File: config.mk
export PLATFORM = ihp-sg13g2
export DESIGN_NAME = interp_rate_ctrl_flat
export DESIGN_NICKNAME = d
export VERILOG_FILES = /design/src/rtl/interp_rate_ctrl_if.sv /design/src/rtl/interp_rate_ctrl.sv /design/src/flat_wrapper.sv
export SDC_FILE = /design/constraint.sdc
export NUM_CORES = 1
export LEC_CHECK = 0
export BUFFER_PORTS_ARGS = -buffer_cell sg13g2_buf_2
export CORE_ASPECT_RATIO = 1.5
export CORE_MARGIN = 20
export CORE_UTILIZATION = 64
export DETAILED_ROUTE_END_ITERATION = 10
export PLACE_DENSITY = 0.84
export SLEW_MARGIN = 10
export SYNTH_ARGS = -nofsm -noshare
export SYNTH_HDL_FRONTEND = slang
export SYNTH_SLANG_ARGS = --single-unit
File: constraint.sdc
create_clock -name i_clk -period 4 [get_ports i_clk]
set_clock_uncertainty 0.2 [all_clocks]
set_input_delay 0.8 -clock i_clk [delete_from_list [all_inputs] [get_ports i_clk]]
set_output_delay 0.8 -clock i_clk [all_outputs]
set_load 0.02 [all_outputs]
File: src/rtl/interp_rate_ctrl_if.sv
`default_nettype none
// ============================================================================
// Module      : interp_rate_ctrl_if
// Description : Configuration handshake bundle for the interpolator rate
//               controller. It carries the target step and slew limit with a
//               valid/ready pair.
// Revision    : 1.0 - initial release
// ============================================================================
interface interp_rate_ctrl_if #(
    parameter int CTRBITS  = 32,
    parameter int SLEWBITS = 16
);
    logic                cfg_valid;
    logic                cfg_ready;
    logic [CTRBITS-1:0]  cfg_step;
    logic [SLEWBITS-1:0] cfg_slew;

    // Side that offers a new configuration
    modport master (
        output cfg_valid,
        output cfg_step,
        output cfg_slew,
        input  cfg_ready
    );

    // Side that accepts a configuration (the rate controller)
    modport slave (
        input  cfg_valid,
        input  cfg_step,
        input  cfg_slew,
        output cfg_ready
    );
endinterface
`default_nettype wire

File: src/rtl/interp_rate_ctrl.sv
`default_nettype none
// ============================================================================
// Module      : interp_rate_ctrl
// Description : Slew-limited phase-step controller for the nearest-neighbour
//               interpolator. It moves the live step toward the configured
//               target by at most r_slew per accepted input sample. It also
//               re-times the sample strobe so that every o_ce pulse carries
//               the step computed for that sample.
// Revision    : 1.0 - initial release
// ============================================================================
module interp_rate_ctrl #(
    parameter int CTRBITS  = 32,
    parameter int SLEWBITS = 16
) (
    input  wire logic               i_clk,
    input  wire logic               i_areset_n,
    input  wire logic               i_enable,
    input  wire logic               i_ce,
    interp_rate_ctrl_if.slave       cfg,
    output logic                    o_ce,
    output logic [CTRBITS-1:0]      o_step,
    output logic                    o_locked
);

    typedef enum logic [1:0] {
        ST_IDLE = 2'd0,
        ST_RAMP = 2'd1,
        ST_RUN  = 2'd2
    } state_t;

    state_t              r_state;
    logic [CTRBITS-1:0]  r_step;
    logic [CTRBITS-1:0]  r_target;
    logic [SLEWBITS-1:0] r_slew;
    logic                r_ce;
    logic                r_locked;
    logic                r_cfg_ready;

    logic                w_accept;
    logic                w_up;
    logic [CTRBITS-1:0]  w_slew_ext;
    logic [CTRBITS-1:0]  w_dist;
    logic                w_clamp;
    state_t              w_next_state;
    logic [CTRBITS-1:0]  w_next_step;

    // The ready output is a registered copy of (state != RAMP). Because of
    // that, a retarget cannot land in the middle of a ramp.
    assign w_accept      = cfg.cfg_valid & r_cfg_ready;
    assign cfg.cfg_ready = r_cfg_ready;
    assign o_ce          = r_ce;
    assign o_step        = r_step;
    assign o_locked      = r_locked;

    // Distance to the target and the clamp decision. The clamp means the
    // modulo arithmetic can never step past or wrap around the target.
    always_comb begin
        w_slew_ext = CTRBITS'(r_slew);
        w_up       = (r_target > r_step);
        w_dist     = w_up ? (r_target - r_step) : (r_step - r_target);
        w_clamp    = (r_slew == '0) || (w_dist <= w_slew_ext);
    end

    // Next-state and next-step selection
    always_comb begin
        w_next_state = r_state;
        w_next_step  = r_step;
        if (!i_enable) begin
            // Disabled: freeze the step and park the FSM in IDLE. A partial
            // ramp resumes from the frozen step once the block is re-enabled.
            w_next_state = ST_IDLE;
        end else begin
            case (r_state)
                ST_IDLE: begin
                    // A config taken here only loads the registers. The
                    // target compare happens on the following cycle.
                    if (!w_accept) begin
                        w_next_state = (r_step == r_target) ? ST_RUN : ST_RAMP;
                    end
                end
                ST_RUN: begin
                    if (w_accept && (cfg.cfg_step != r_step)) begin
                        w_next_state = ST_RAMP;
                    end
                end
                ST_RAMP: begin
                    if (i_ce) begin
                        if (w_clamp) begin
                            w_next_step  = r_target;
                            w_next_state = ST_RUN;
                        end else if (w_up) begin
                            w_next_step  = r_step + w_slew_ext;
                        end else begin
                            w_next_step  = r_step - w_slew_ext;
                        end
                    end
                end
                default: begin
                    w_next_state = ST_IDLE;
                end
            endcase
        end
    end

    // State, configuration and registered outputs
    always_ff @(posedge i_clk or negedge i_areset_n) begin
        if (!i_areset_n) begin
            r_state     <= ST_IDLE;
            r_step      <= '0;
            r_target    <= '0;
            r_slew      <= '0;
            r_ce        <= 1'b0;
            r_locked    <= 1'b0;
            r_cfg_ready <= 1'b1;
        end else begin
            r_state     <= w_next_state;
            r_step      <= w_next_step;
            if (w_accept) begin
                r_target <= cfg.cfg_step;
                r_slew   <= cfg.cfg_slew;
            end
            r_ce        <= i_ce & i_enable & (r_state != ST_IDLE);
            r_locked    <= i_enable &
                           ((r_state == ST_RUN) || (w_next_state == ST_RUN));
            r_cfg_ready <= (w_next_state != ST_RAMP);
        end
    end

endmodule
`default_nettype wire

File: src/flat_wrapper.sv
// flat-port wrapper written by rule: the top's interface ports become plain ports
module interp_rate_ctrl_flat 
#(
    parameter int CTRBITS  = 32,
    parameter int SLEWBITS = 16
)
  (i_clk, i_areset_n, i_enable, i_ce, o_ce, o_step, o_locked, cfg_cfg_valid, cfg_cfg_step, cfg_cfg_slew, cfg_cfg_ready);
  interp_rate_ctrl_if #(.CTRBITS(CTRBITS), .SLEWBITS(SLEWBITS)) cfg_i ();
  input  wire logic i_clk;
  input  wire logic i_areset_n;
  input  wire logic i_enable;
  input  wire logic i_ce;
  output logic o_ce;
  output logic [CTRBITS-1:0] o_step;
  output logic o_locked;
  input wire logic [$bits(cfg_i.cfg_valid)-1:0] cfg_cfg_valid;
  input wire logic [$bits(cfg_i.cfg_step)-1:0] cfg_cfg_step;
  input wire logic [$bits(cfg_i.cfg_slew)-1:0] cfg_cfg_slew;
  output wire logic [$bits(cfg_i.cfg_ready)-1:0] cfg_cfg_ready;
  assign cfg_i.cfg_valid = cfg_cfg_valid;
  assign cfg_i.cfg_step = cfg_cfg_step;
  assign cfg_i.cfg_slew = cfg_cfg_slew;
  assign cfg_cfg_ready = cfg_i.cfg_ready;
  interp_rate_ctrl #(.CTRBITS(CTRBITS), .SLEWBITS(SLEWBITS)) u_core (.i_clk(i_clk), .i_areset_n(i_areset_n), .i_enable(i_enable), .i_ce(i_ce), .cfg(cfg_i), .o_ce(o_ce), .o_step(o_step), .o_locked(o_locked));
endmodule
* Word-level counts from Yosys, hierarchy flattened
Cells that the tools add are included.
** Word-level totals
- Register bits :: 85
- Bits in latches :: 0
- Bits in writable memories :: 0
- Memory bits (read-only) :: 0
- Logic and storage cells :: 40
- Memories kept :: 0
** Operators by class
- Add/sub/neg operators :: 4
- Multipliers :: 0
- Div/mod/pow operators :: 0
- $lt $le $gt $ge :: 2
- Eq/ne operators :: 6
- Shift operators :: 0
- Multiplexer cells :: 10
- Bitwise gates (word level) :: 4
- Reductions and logical operators :: 7
** Operator list (count)
- two-way mux 32 bit :: 3
- subtractor 32 bit :: 2
- adder 32 x 16 -> 32 bit :: 1
- == test 32 bit :: 1
- > comparator 32 bit :: 1
- less-or-equal comparator 32 x 16 -> 1 bit :: 1
- inequality test 32 bit :: 1
- subtractor 32 x 16 -> 32 bit :: 1
- logical NOT 16 bit :: 1
- two-way mux 2 bit :: 6
- one-hot mux 2 bit (3 select lines) :: 1
- bitwise AND 1 bit :: 4
- == test 2 bit, second input constant :: 2
- AND reduction 3 bit :: 1
- == test 2 x 1 -> 1 bit, second input constant :: 1
- logical NOT 2 bit :: 1
- logical OR 1 bit :: 2
- inequality test 2 x 1 -> 1 bit, second input constant :: 1
- nonzero test 2 bit :: 1
- logical AND 1 bit :: 1

* Logic depth before layout (Yosys ltp)
Gate-level depths: netlist of run 1.
- Depth in word-level cells :: 11
- Mapped depth :: 27
- Gate-level depth less buffers :: 17

* Worst setup path after synthesis of run 1
OpenSTA, ideal clock, no wires.
- Kind :: reg2reg
- Start point :: reg u_core.r_step[26] (netlist: u_core.o_step[26])
- End point :: reg u_core.r_locked (netlist: u_core.o_locked)
- Library setup time :: 124 ps
- Arrival :: 3121 ps
- Required time :: 3676 ps
- Slack :: 555 ps
- Cell stages (with the launch flop) :: 26
- Period minus slack after synthesis :: 3445 ps
- Cells stage by stage :: dfrbpq_1 -> buf_8 -> xor2_1 -> or2_1 -> buf_1 -> nor2_1 -> o21ai_1 -> and3_1 -> buf_2 -> nand4_1 -> buf_4 -> nand2_1 -> buf_4 -> mux2_1 -> xnor2_1 -> a221oi_1 -> and4_2 -> nand4_1 -> and3_1 -> a221oi_1 -> buf_8 -> a21o_2 -> buf_8 -> buf_16 -> nand4_1 -> a21oi_1
** On the way
- Cells in the longest elaborated chain, start to end :: 11
** RTL lines
- start, declared :: RTL line interp_rate_ctrl.sv:32 : logic [CTRBITS-1:0] r_step;
- start signal, assigned :: RTL line interp_rate_ctrl.sv:117 : r_step <= w_next_step;
- subtractor 32 bit or > comparator 32 bit (tied branches) :: RTL line interp_rate_ctrl.sv:60, interp_rate_ctrl.sv:59
- two-way mux 32 bit :: RTL line interp_rate_ctrl.sv:60 : w_dist = w_up ? (r_target - r_step) : (r_step - r_target);
- less-or-equal comparator 32 x 16 -> 1 bit :: RTL line interp_rate_ctrl.sv:61 : w_clamp = (r_slew == '0) || (w_dist <= w_slew_ext);
- logical OR 1 bit :: RTL line interp_rate_ctrl.sv:61
- two-way mux 2 bit :: RTL line interp_rate_ctrl.sv:88 : if (w_clamp) begin
- two-way mux 2 bit :: RTL line interp_rate_ctrl.sv:87 : if (i_ce) begin
- one-hot mux 2 bit (3 select lines) * :: RTL line interp_rate_ctrl.sv:73 : case (r_state)
- two-way mux 2 bit * :: RTL line interp_rate_ctrl.sv:68 : if (!i_enable) begin
- == test 2 bit * :: RTL line interp_rate_ctrl.sv:124 : ((r_state == ST_RUN) || (w_next_state == ST_RUN));
- logical OR 1 bit * :: RTL line interp_rate_ctrl.sv:124
- bitwise AND 1 bit * :: RTL line interp_rate_ctrl.sv:123 : r_locked <= i_enable &
- end signal, assigned :: RTL line interp_rate_ctrl.sv:123
- end, declared :: RTL line interp_rate_ctrl.sv:36 : logic r_locked;
Every way passes the cells marked *; elsewhere a longest branch is shown, timed or not.
A chain may end at the register's enable or synchronous reset.

* Final worst setup path of run 1
- Start point :: reg u_core.r_target[26]
- End point :: reg u_core.r_step[7] (netlist: u_core.o_step[7])
** On the way
- Cells in the longest elaborated chain, start to end :: 5
** RTL lines
- start, declared :: RTL line interp_rate_ctrl.sv:33 : logic [CTRBITS-1:0] r_target;
- start signal, assigned :: RTL line interp_rate_ctrl.sv:119 : r_target <= cfg.cfg_step;
- subtractor 32 bit or > comparator 32 bit (tied branches) :: RTL line interp_rate_ctrl.sv:60, interp_rate_ctrl.sv:59
- two-way mux 32 bit :: RTL line interp_rate_ctrl.sv:60
- less-or-equal comparator 32 x 16 -> 1 bit :: RTL line interp_rate_ctrl.sv:61
- logical OR 1 bit :: RTL line interp_rate_ctrl.sv:61
- two-way mux 32 bit * :: RTL line interp_rate_ctrl.sv:88
Marks and branches as above.

==> impl_metrics.ini, run 1 <==
[yosys]
yosys_warnings = 1
postSynth.topFlopCell = dfrbpq_1
synth_comb_area_leader = simple AND/OR/NAND/NOR gates
synth_cell_type_count = 37
ys_ff_latch = 85
synth_cells = 1834
synth_compound_area_frac = 0.2058
mappedNetlistNets = 1887
synthMuxAreaShare = 0.04478
synthSimpleGateAreaFrac = 0.3502
synth_area_sq_um = 21480
synth_xor_area_frac = 0.08652
syn_area_per_cell_sq_um = 11.71
ys_seq_area_frac = 0.1939

[power_and_ir_drop]
vdd_drop_max_mv = 7.833
pwr-share-clk = 0.176
power_mw = 5.198
pwr-share-seq = 0.281
power_density_nw_per_um2 = 227.2
sw_frac_of_total = 0.4248
p_int_mw = 2.989
p_sw_mw = 2.208
leakagePower_nw = 732.6
share_comb_of_total_power = 0.544

[global_route]
first_global_vias = 12631
grt_max_degree = 17
grt_antenna_before_repair = 0
grt_pass1_wl_microns = 87750
grt_usage = 0.1515
grt_overflow = 0

[floorplan]
well_tap_count = 0
io_pins = 88
die_h_microns = 264.4
core_area_sq_um = 32730
die-area_sq_um = 50110
rows = 58
die_x_microns = 189.6
start_util = 0.6562

[worst_setup_path]
startpoint_type = register
rr_worst_depth = 22
r2r-end = u_core.o_step[7]$_DFFE_PN0P_
crit_start = u_core.r_target[26]$_DFFE_PN0P_
crit_path_end_kind = register
path_max_fanout = 8
reg2reg_from = u_core.r_target[26]$_DFFE_PN0P_
path_class = reg -> reg
crit_arrival_ns = 3.88
rrSetupSlack_ns = 0.09
worstPathRequired_ns = 3.97
crit_end = u_core.o_step[7]$_DFFE_PN0P_

[cells_and_area]
final_common_cell = buf_1
nets = 1998
nFillCells = 1704
antennaDiodeCount = 0
syn2layout_area_growth_pct = 6.514
mostFrequentLayoutCells = buf_1, nand2_1, o21ai_1
layout-drive-gt1-share = 0.08802

[clocking]
cts_tree = done
cts_hold_buf = 0
clock_path_buffers = 2
cts_buffers = 17
clock_latency_ns = 0.31
cts_sinks = 85
cts_root_buf = buf_8
clk_pin_slew_ns = 0.03
htree_levels = 4

[sta]
finalSetupViolations = 0
tns_ns = 0
tightest_slew_ns = 0.5757
slew_headroom = 0.7704
fmax_mhz = 255.7
fin_crit_ns = 3.910
hold_viol_final = 0
fin_crit_sh = 0.9776
slew_viol_final = 0
drv_fanout = 1

[route]
vias = 14553
vias_per_cell = 7.448
top_layer = Metal5
metal2Wirelength_microns = 26130
drc_errors = 0
wire_per_inst_microns = 29.81
drt_iter0_drc = 1497
wirelength_microns = 58260
wl_metal3_microns = 22000
final_antenna_net_count = 0
metal4WireLength_microns = 9960
dr.pass1.iters = 5

[outcome]
status = complete, but fails checks
violations = max-fanout violations

[worst_hold_path]
min_from = u_core.r_target[29]$_DFFE_PN0P_
hp-class = reg -> reg

[flow_run]
maxCapViolations = 0

[placement]
place.gp.congestion = 0.5905
place_hpwl_microns = 47330
port-buffer-count = 87
-- power groups by stage --
stage | Combinational [mW] | Clock, mW | Sequential (mW)
floorplan | 2.10 | 0 | 1.38
global placement | 2.60 | 0 | 1.45
detailed placement | 2.65 | 0 | 1.46
CTS | 2.68 | 0.922 | 1.45
global route | 3.05 | 0.953 | 1.47
finish | 2.83 | 0.913 | 1.46
-- sequential cells by signal, indices dropped and copies added (netlist names) --
signal / cells
u_core.r_state: 2
u_core.r_slew: 16
u_core.o_locked: 1
u_core.o_step: 32
u_core.cfg.cfg_ready: 1
u_core.o_ce: 1
u_core.r_target: 32
-- cell type report --
| type | instances | area [sq um] | area share |
|---|---|---|---|
| Multi-Input combinational cell | 1441 | 14860 | 0.6497 |
| Sequential cell | 85 | 4171 | 0.1823 |
| Timing Repair Buffer | 325 | 2618 | 0.1145 |
| Clock buffer | 17 | 749.3 | 0.03276 |
| Inverter | 75 | 413.7 | 0.01808 |
| Clock inverter | 11 | 59.88 | 0.002617 |
-- metal layers --
metal | track usage | vias up
Metal4 | 0.04217 | 20
Metal1 | - | 6685
Metal2 | 0.3970 | 6615
Metal5 | 0 | -
Metal3 | 0.1965 | 1233
-- critical path, cell delays in order (launching register included) --
cell	delay [ns]
dfrbpq_1	0.24
xor2_1	0.29
or2_1	0.17
nor2_1	0.05
o21ai_1	0.12
and3_1	0.20
nand4_1	0.21
nand2_1	0.11
buf_2	0.17
buf_2	0.14
buf_1	0.14
mux2_1	0.21
a22oi_1	0.10
mux2_1	0.13
nand4_1	0.10
nor4_1	0.15
nand4_1	0.18
a221oi_1	0.14
buf_2	0.14
a21oi_2	0.11
buf_2	0.21
mux2_1	0.17
a22oi_1	0.11
-- worst min-delay path by stage --
stage,endpoint,cells past startpoint
global route,u_core.r_target[29]$_DFFE_PN0P_,1
global placement,u_core.r_target[29]$_DFFE_PN0P_,1
detailed placement,u_core.r_target[29]$_DFFE_PN0P_,1
floorplan,u_core.r_slew[9]$_DFFE_PN0P_,2
finish,u_core.r_target[29]$_DFFE_PN0P_,1
CTS,u_core.r_target[29]$_DFFE_PN0P_,1
-- metrics by stage --
stage | instances | setup slack [ns] | hold slack (ns) | utilization | instance area [sq um]
after floorplan | 1834 | 0.5546 | 0.1607 | - | 21480
after global placement | 1895 | 0.1711 | 0.1402 | 0.6628 | 21690
after detailed placement | 1895 | 0.05491 | 0.1450 | 0.6628 | 21690
after CTS | 1923 | 0.02350 | 0.1532 | 0.6875 | 22500
after global routing | 1954 | -0.1159 | 0.1703 | 0.6990 | 22880
final | 1954 | 0.08962 | 0.1544 | 0.6990 | 22880
-- logic make-up (layout without fill, tap and decap cells) --
| logic type | after synthesis | in the layout |
|---|---|---|
| AOI/OAI and AO/OA | 436 | 436 |
| xor gates and xnor gates | 128 | 128 |
| buffers and inverters | 308 | 428 |
| DFF | 85 | 85 |
| muxes | 53 | 53 |
| and+or+nand+nor | 824 | 824 |
-- Yosys cell counts (24+ instances only) --
| cell | n | area, sq um |
|---|---|---|
| nand2_1 | 192 | 1393 |
| o21ai_1 | 183 | 1660 |
| buf_1 | 144 | 1045 |
| nor2_1 | 138 | 1002 |
| a21oi_1 | 120 | 1089 |
| nand3_1 | 88 | 798.3 |
| dfrbpq_1 | 85 | 4164 |
| xnor2_1 | 85 | 1234 |
| inv_1 | 75 | 408.2 |
| nand4_1 | 68 | 740.3 |
| a22oi_1 | 59 | 640.1 |
| nor3_1 | 59 | 535.2 |
| buf_2 | 58 | 526.2 |
| mux2_1 | 53 | 961.6 |
| nand2b_1 | 51 | 462.7 |
| a221oi_1 | 47 | 682.2 |
| and2_1 | 47 | 426.4 |
| xor2_1 | 43 | 624.2 |
| nor2b_1 | 42 | 381.0 |
| nor4_1 | 28 | 304.8 |
| or4_1 | 28 | 406.4 |
| a21o_1 | 24 | 304.8 |
-- repair_timing --
| item | 4_1_cts | 5_1_grt |
|---|---|---|
| resized for setup | 0 | 35 |
| endpoints found under the setup margin | 0 | 36 |
| endpoints found under the hold margin | 0 | 0 |
| setup buffers | 0 | 31 |
(Power assumes the default switching activity.)
==> run 2, diff against run 1 <==
- CAP_MARGIN: default -> 20
- CORE_MARGIN: 20 -> 22
- CTS_BUF_LIST: default -> sg13g2_buf_8
==> run 2 against run 1 <==
Against the previous run: the flow still finishes with violations (max-fanout violations); global-route usage fell by 0.47 points; clock power fell by 35%; non-clock buffer count rose by 24; critical path type unchanged; largest cell class unchanged.
==> impl_metrics.ini, run 2 (same netlist as run 1, synthesis figures left out) <==
[outcome]
status = complete, but fails checks
violations = max-fanout violations

[cells_and_area]
final_common_cell = buf_1
layout-drive-gt1-share = 0.09151
mostFrequentLayoutCells = buf_1, nand2_1, o21ai_1
fin_util = 0.6833
syn2layout_area_growth_pct = 5.922
final_area_sq_um = 22750
antennaDiodeCount = 0
nFillCells = 1791
nets = 2022

[placement]
dpl-instance-area_sq_um = 21700
pre_cts_ws_ns = -0.07271
place.gp.congestion = 0.6089
port-buffer-count = 87
place_hpwl_microns = 47500

[worst_setup_path]
worstPathRequired_ns = 3.90
path_buf_inv = 7
crit_top_cell = buf_2
rrSetupSlack_ns = 0.13
startpoint_type = register
slowest_delay_ns = 0.24
crit_chain = nor2b_1 > o21ai_1 > a221oi_1 > nor3_2 > o21ai_1 > nand4_1 > buf_4 > buf_1 > a21o_1 > a22oi_1 > a221oi_1 > nor4_2 > buf_2 > nor2_1 > a21oi_1 > nand4_1 > buf_2 > a221oi_1 > buf_2 > a21o_2 > buf_8 > buf_2 > or4_1 > nand4_1
path_max_fanout = 8
crit_arrival_ns = 3.77
slowest_stage = dfrbpq_1
crit_family = compound AO/OA/AOI/OAI gates
path_class = reg -> reg
crit_path_end_kind = register

[power_and_ir_drop]
vdd_drop_max_mv = 5.956
leakagePower_nw = 761.5
power_density_nw_per_um2 = 214.8

[sta]
finalSetupViolations = 0
fmax_mhz = 258.5
drv_fanout = 1
hold_viol_final = 0
slew_viol_final = 0
holdWs_ns = 0.1750
fin_crit_ns = 3.868
tns_ns = 0
slew_headroom = 0.7633
setup_slack_ns = 0.1321
fin_crit_sh = 0.9670
tightest_slew_ns = 0.5935

[route]
dr.pass1.iters = 5
wl_metal3_microns = 22020
wirelength_microns = 58780
drc_errors = 0
vias = 14707
final_antenna_net_count = 0
wire_per_inst_microns = 29.72
drt_iter0_drc = 1687
vias_per_cell = 7.435
metal2Wirelength_microns = 26940
metal4WireLength_microns = 9732

[clocking]
htree_levels = 4
cts_tree = done
clock_latency_ns = 0.24
cts_sinks = 85
clk_pin_slew_ns = 0.03
clock_path_buffers = 2
cts_buffers = 17
cts_root_buf = buf_8

[worst_hold_path]
hp-class = reg -> reg

[floorplan]
well_tap_count = 0
die_x_microns = 193.6
io_pins = 88
core_area_sq_um = 33290
die_h_microns = 268.4
rows = 59
start_util = 0.6451
die-area_sq_um = 51950

[global_route]
grt_antenna_before_repair = 0
grt_pass1_wl_microns = 88190
first_global_vias = 12750
grt_overflow = 0
grt_max_degree = 17
grt_usage = 0.1468

[flow_run]
maxCapViolations = 0
run 2: cell count changes in the layout (fill, tap and decap cells not counted), moves of 2 or more:
| cell | before | now |
|---|---|---|
| nor2b_1 | 42 | 40 |
| buf_8 | 2 | 19 |
| buf_2 | 110 | 112 |
| a21o_1 | 21 | 23 |
| buf_1 | 208 | 229 |
| nor2b_2 | 0 | 2 |
| dfrbpq_1 | 81 | 77 |
| a21o_2 | 4 | 2 |
| dfrbpq_2 | 4 | 8 |
| buf_16 | 16 | 0 |
run 2: final timing paths:
check	from	end	cells past startpoint
setup / recovery	u_core.o_step[13]$_DFFE_PN0P_	u_core.o_step[21]$_DFFE_PN0P_	24
hold / removal	u_core.r_target[23]$_DFFE_PN0P_	u_core.r_target[23]$_DFFE_PN0P_	1
min in group asynchronous	i_areset_n	u_core.r_target[27]$_DFFE_PN0P_	1
hold reg to reg	u_core.r_target[23]$_DFFE_PN0P_	u_core.r_target[23]$_DFFE_PN0P_	1
setup reg to reg	u_core.o_step[13]$_DFFE_PN0P_	u_core.o_step[21]$_DFFE_PN0P_	24
max in group asynchronous	i_areset_n	u_core.o_step[10]$_DFFE_PN0P_	4
run 2: timing repair:
item / CTS / global route
endpoints found under the setup margin: 24 / 36
resized for setup: 1 / 45
setup buffers: 5 / 50
hold endpoints to repair: 0 / 0
pin swaps: 3 / 34
hold buffers: 0 / 0
run 2: power by group:
part           switching, mW  internal (mW)  total [mW]
clock network          0.271          0.319       0.590
logic                   1.74           1.10        2.84
registers              0.155           1.30        1.46
total                   2.16           2.72        4.89
run 2: routing by layer:
metal	track usage	share of wire	vias up
Metal5	0	0.0016	-
Metal4	0.03366	0.17	18
Metal3	0.1902	0.37	1294
Metal2	0.3869	0.46	6675
Metal1	-	-	6720
run 2: through the flow:
| stage | std cells | total power [mW] |
|---|---|---|
| floorplan | 1834 | 3.477 |
| global placement | 1896 | 4.019 |
| detailed placement | 1896 | 4.085 |
| CTS | 1929 | 4.696 |
| global route | 1978 | 5.162 |
| finish | 1978 | 4.888 |
run 2: worst register-to-register path: cells and delay by family (launching register included):
kind	cells	stage delay, ns
AOI/OAI and AO/OA	9	1.39
buffers and inverters	7	0.90
DFF	1	0.24
and+or+nand+nor	8	1.02
run 2: cell type report:
class	count	area, sq um	area share
multi-input cells	1441	14880	0.6541
flip-flops and latches	85	4179	0.1837
repair buffers	349	2812	0.1236
inverters	75	417.3	0.01834
clock buffers	17	401.0	0.01763
clock inverters	11	59.88	0.002632
==> run 3, diff against run 2 <==
- CAP_MARGIN: 20 -> default
- CORE_ASPECT_RATIO: 1.5 -> default
==> run 3 against run 2 <==
Against the previous run: power down 0.66%; the flow still finishes with violations (max-fanout violations); largest power group unchanged; highest routed layer unchanged; critical endpoint is now u_core.o_step[4]$_DFFE_PN0P_; combinational power about the same; critical path type unchanged; clock power down 2%.
==> impl_metrics.ini, run 3 (same netlist as run 1, synthesis figures left out) <==
[route]
vias = 14517
metal4WireLength_microns = 6207
wl_metal3_microns = 26360
wire_per_inst_microns = 29.42
vias_per_cell = 7.310
drt_iter0_drc = 1273
final_antenna_net_count = 0
dr.pass1.iters = 6
wirelength_microns = 58430
drc_errors = 0
metal2Wirelength_microns = 25550

[placement]
place_hpwl_microns = 47300
port-buffer-count = 87
dpl-instance-area_sq_um = 21820
place.gp.congestion = 0.5883

[worst_setup_path]
r2r-end = u_core.o_step[4]$_DFFE_PN0P_
crit_arrival_ns = 3.76
path_class = reg -> reg
rrSetupSlack_ns = 0.15
crit_path_end_kind = register
worstPathRequired_ns = 3.91
reg2reg_from = u_core.r_target[26]$_DFFE_PN0P_
rr_worst_depth = 22
startpoint_type = register
path_max_fanout = 8

[outcome]
violations = max-fanout violations
status = complete, but fails checks

[floorplan]
die-area_sq_um = 51620
well_tap_count = 0
core_area_sq_um = 33180
start_util = 0.6473
die_x_microns = 227.2
rows = 48
die_h_microns = 227.2
io_pins = 88

[global_route]
grt_usage = 0.1465
grt_max_degree = 17
grt_overflow = 0
grt_pass1_wl_microns = 88960
first_global_vias = 13140
grt_antenna_before_repair = 0

[clocking]
clk_pin_slew_ns = 0.03
clock_path_buffers = 2
cts_sinks = 85
cts_buffers = 17
clock_latency_ns = 0.24
cts_root_buf = buf_8
cts_tree = done
cts_hold_buf = 0
htree_levels = 4

[cells_and_area]
antennaDiodeCount = 0
layout-drive-gt1-share = 0.08510
fin_util = 0.6866
final_common_cell = buf_1
nets = 2030
mostFrequentLayoutCells = buf_1, nand2_1, o21ai_1
nFillCells = 1723
final_area_sq_um = 22780
syn2layout_area_growth_pct = 6.074

[worst_hold_path]
worstHoldPathCells = 1
min_from = u_core.r_target[26]$_DFFE_PN0P_
whs_endpoint = u_core.r_target[26]$_DFFE_PN0P_
hp-class = reg -> reg

[power_and_ir_drop]
vdd_drop_max_mv = 6.800
leakagePower_nw = 765.1
power_density_nw_per_um2 = 213.1
power_mw = 4.855

[sta]
tns_ns = 0
slew_viol_final = 0
fin_crit_sh = 0.9637
slew_headroom = 0.7738
hold_viol_final = 0
fin_crit_ns = 3.855
tightest_slew_ns = 0.5672
fmax_mhz = 259.4
finalSetupViolations = 0
drv_fanout = 1

[flow_run]
maxCapViolations = 0
## run 3: worst max-delay path by stage
stage | start | endpoint | slack [ns] | cells past startpoint
2_1_floorplan | u_core.o_step[26]$_DFFE_PN0P_ | u_core.o_locked$_DFF_PN0_ | 0.55 | 25
3_3_place_gp | u_core.o_step[25]$_DFFE_PN0P_ | u_core.o_step[2]$_DFFE_PN0P_ | 0.01 | 19
3_5_place_dp | u_core.r_target[26]$_DFFE_PN0P_ | u_core.o_step[4]$_DFFE_PN0P_ | -0.18 | 20
4_1_cts | u_core.o_step[28]$_DFFE_PN0P_ | u_core.o_step[20]$_DFFE_PN0P_ | 0.001 | 19
5_1_grt | u_core.r_target[28]$_DFFE_PN0P_ | u_core.o_step[25]$_DFFE_PN0P_ | -0.03 | 21
6_report | u_core.r_target[26]$_DFFE_PN0P_ | u_core.o_step[4]$_DFFE_PN0P_ | 0.15 | 22
## run 3: metal layers
| layer | share of wire | up-vias | GRT usage |
|---|---|---|---|
| Metal1 | - | 6746 | - |
| Metal5 | 0.0052 | - | 0 |
| Metal4 | 0.11 | 32 | 0.008902 |
| Metal2 | 0.44 | 6647 | 0.3526 |
| Metal3 | 0.45 | 1092 | 0.2380 |
## run 3: final cells by class
class | count | area, sq um | area share
Inverter | 75 | 408.2 | 0.01792
Clock inverter | 11 | 59.88 | 0.002628
Timing Repair Buffer | 357 | 2881 | 0.1265
Multi-Input combinational cell | 1441 | 14870 | 0.6525
Sequential cell | 85 | 4166 | 0.1829
Clock buffer | 17 | 401.0 | 0.01760
## run 3: what timing repair did
action                     CTS  global route
resized for setup            4            25
setup endpoints to repair   34            36
setup buffers               10            33
pin swaps                    7            27
## run 3: worst max-delay path, stage by stage (launching register included)
cell and delay, ns:
dfrbpq_2 0.22, xor2_1 0.25, or2_1 0.17, nor2_1 0.05, o21ai_1 0.16, and3_2 0.22
nand4_1 0.16, nand2_1 0.09, buf_4 0.14, buf_2 0.14, mux2_1 0.23, a21oi_1 0.19
xnor2_1 0.14, nand4_1 0.17, nor4_2 0.15, nand4_1 0.17, a221oi_1 0.13, buf_2 0.13
a21o_2 0.15, buf_8 0.10, buf_2 0.15, o21ai_1 0.11, a22oi_1 0.10
## run 3: power by group
group | total, mW | switching (mW) | internal (mW)
Clock | 0.580 | 0.262 | 0.318
Sequential | 1.44 | 0.137 | 1.30
Combinational | 2.84 | 1.74 | 1.09
Total | 4.86 | 2.14 | 2.71
## run 3: per-stage QoR
step / setup slack [ns] / hold slack, ns / cells
floorplan: 0.5546 / 0.1607 / 1834
global placement: 0.01177 / 0.1465 / 1915
global route: -0.03457 / 0.1822 / 1986
finish: 0.1452 / 0.1672 / 1986
detailed placement: -0.1764 / 0.1490 / 1915
CTS: 0.001146 / 0.1601 / 1953
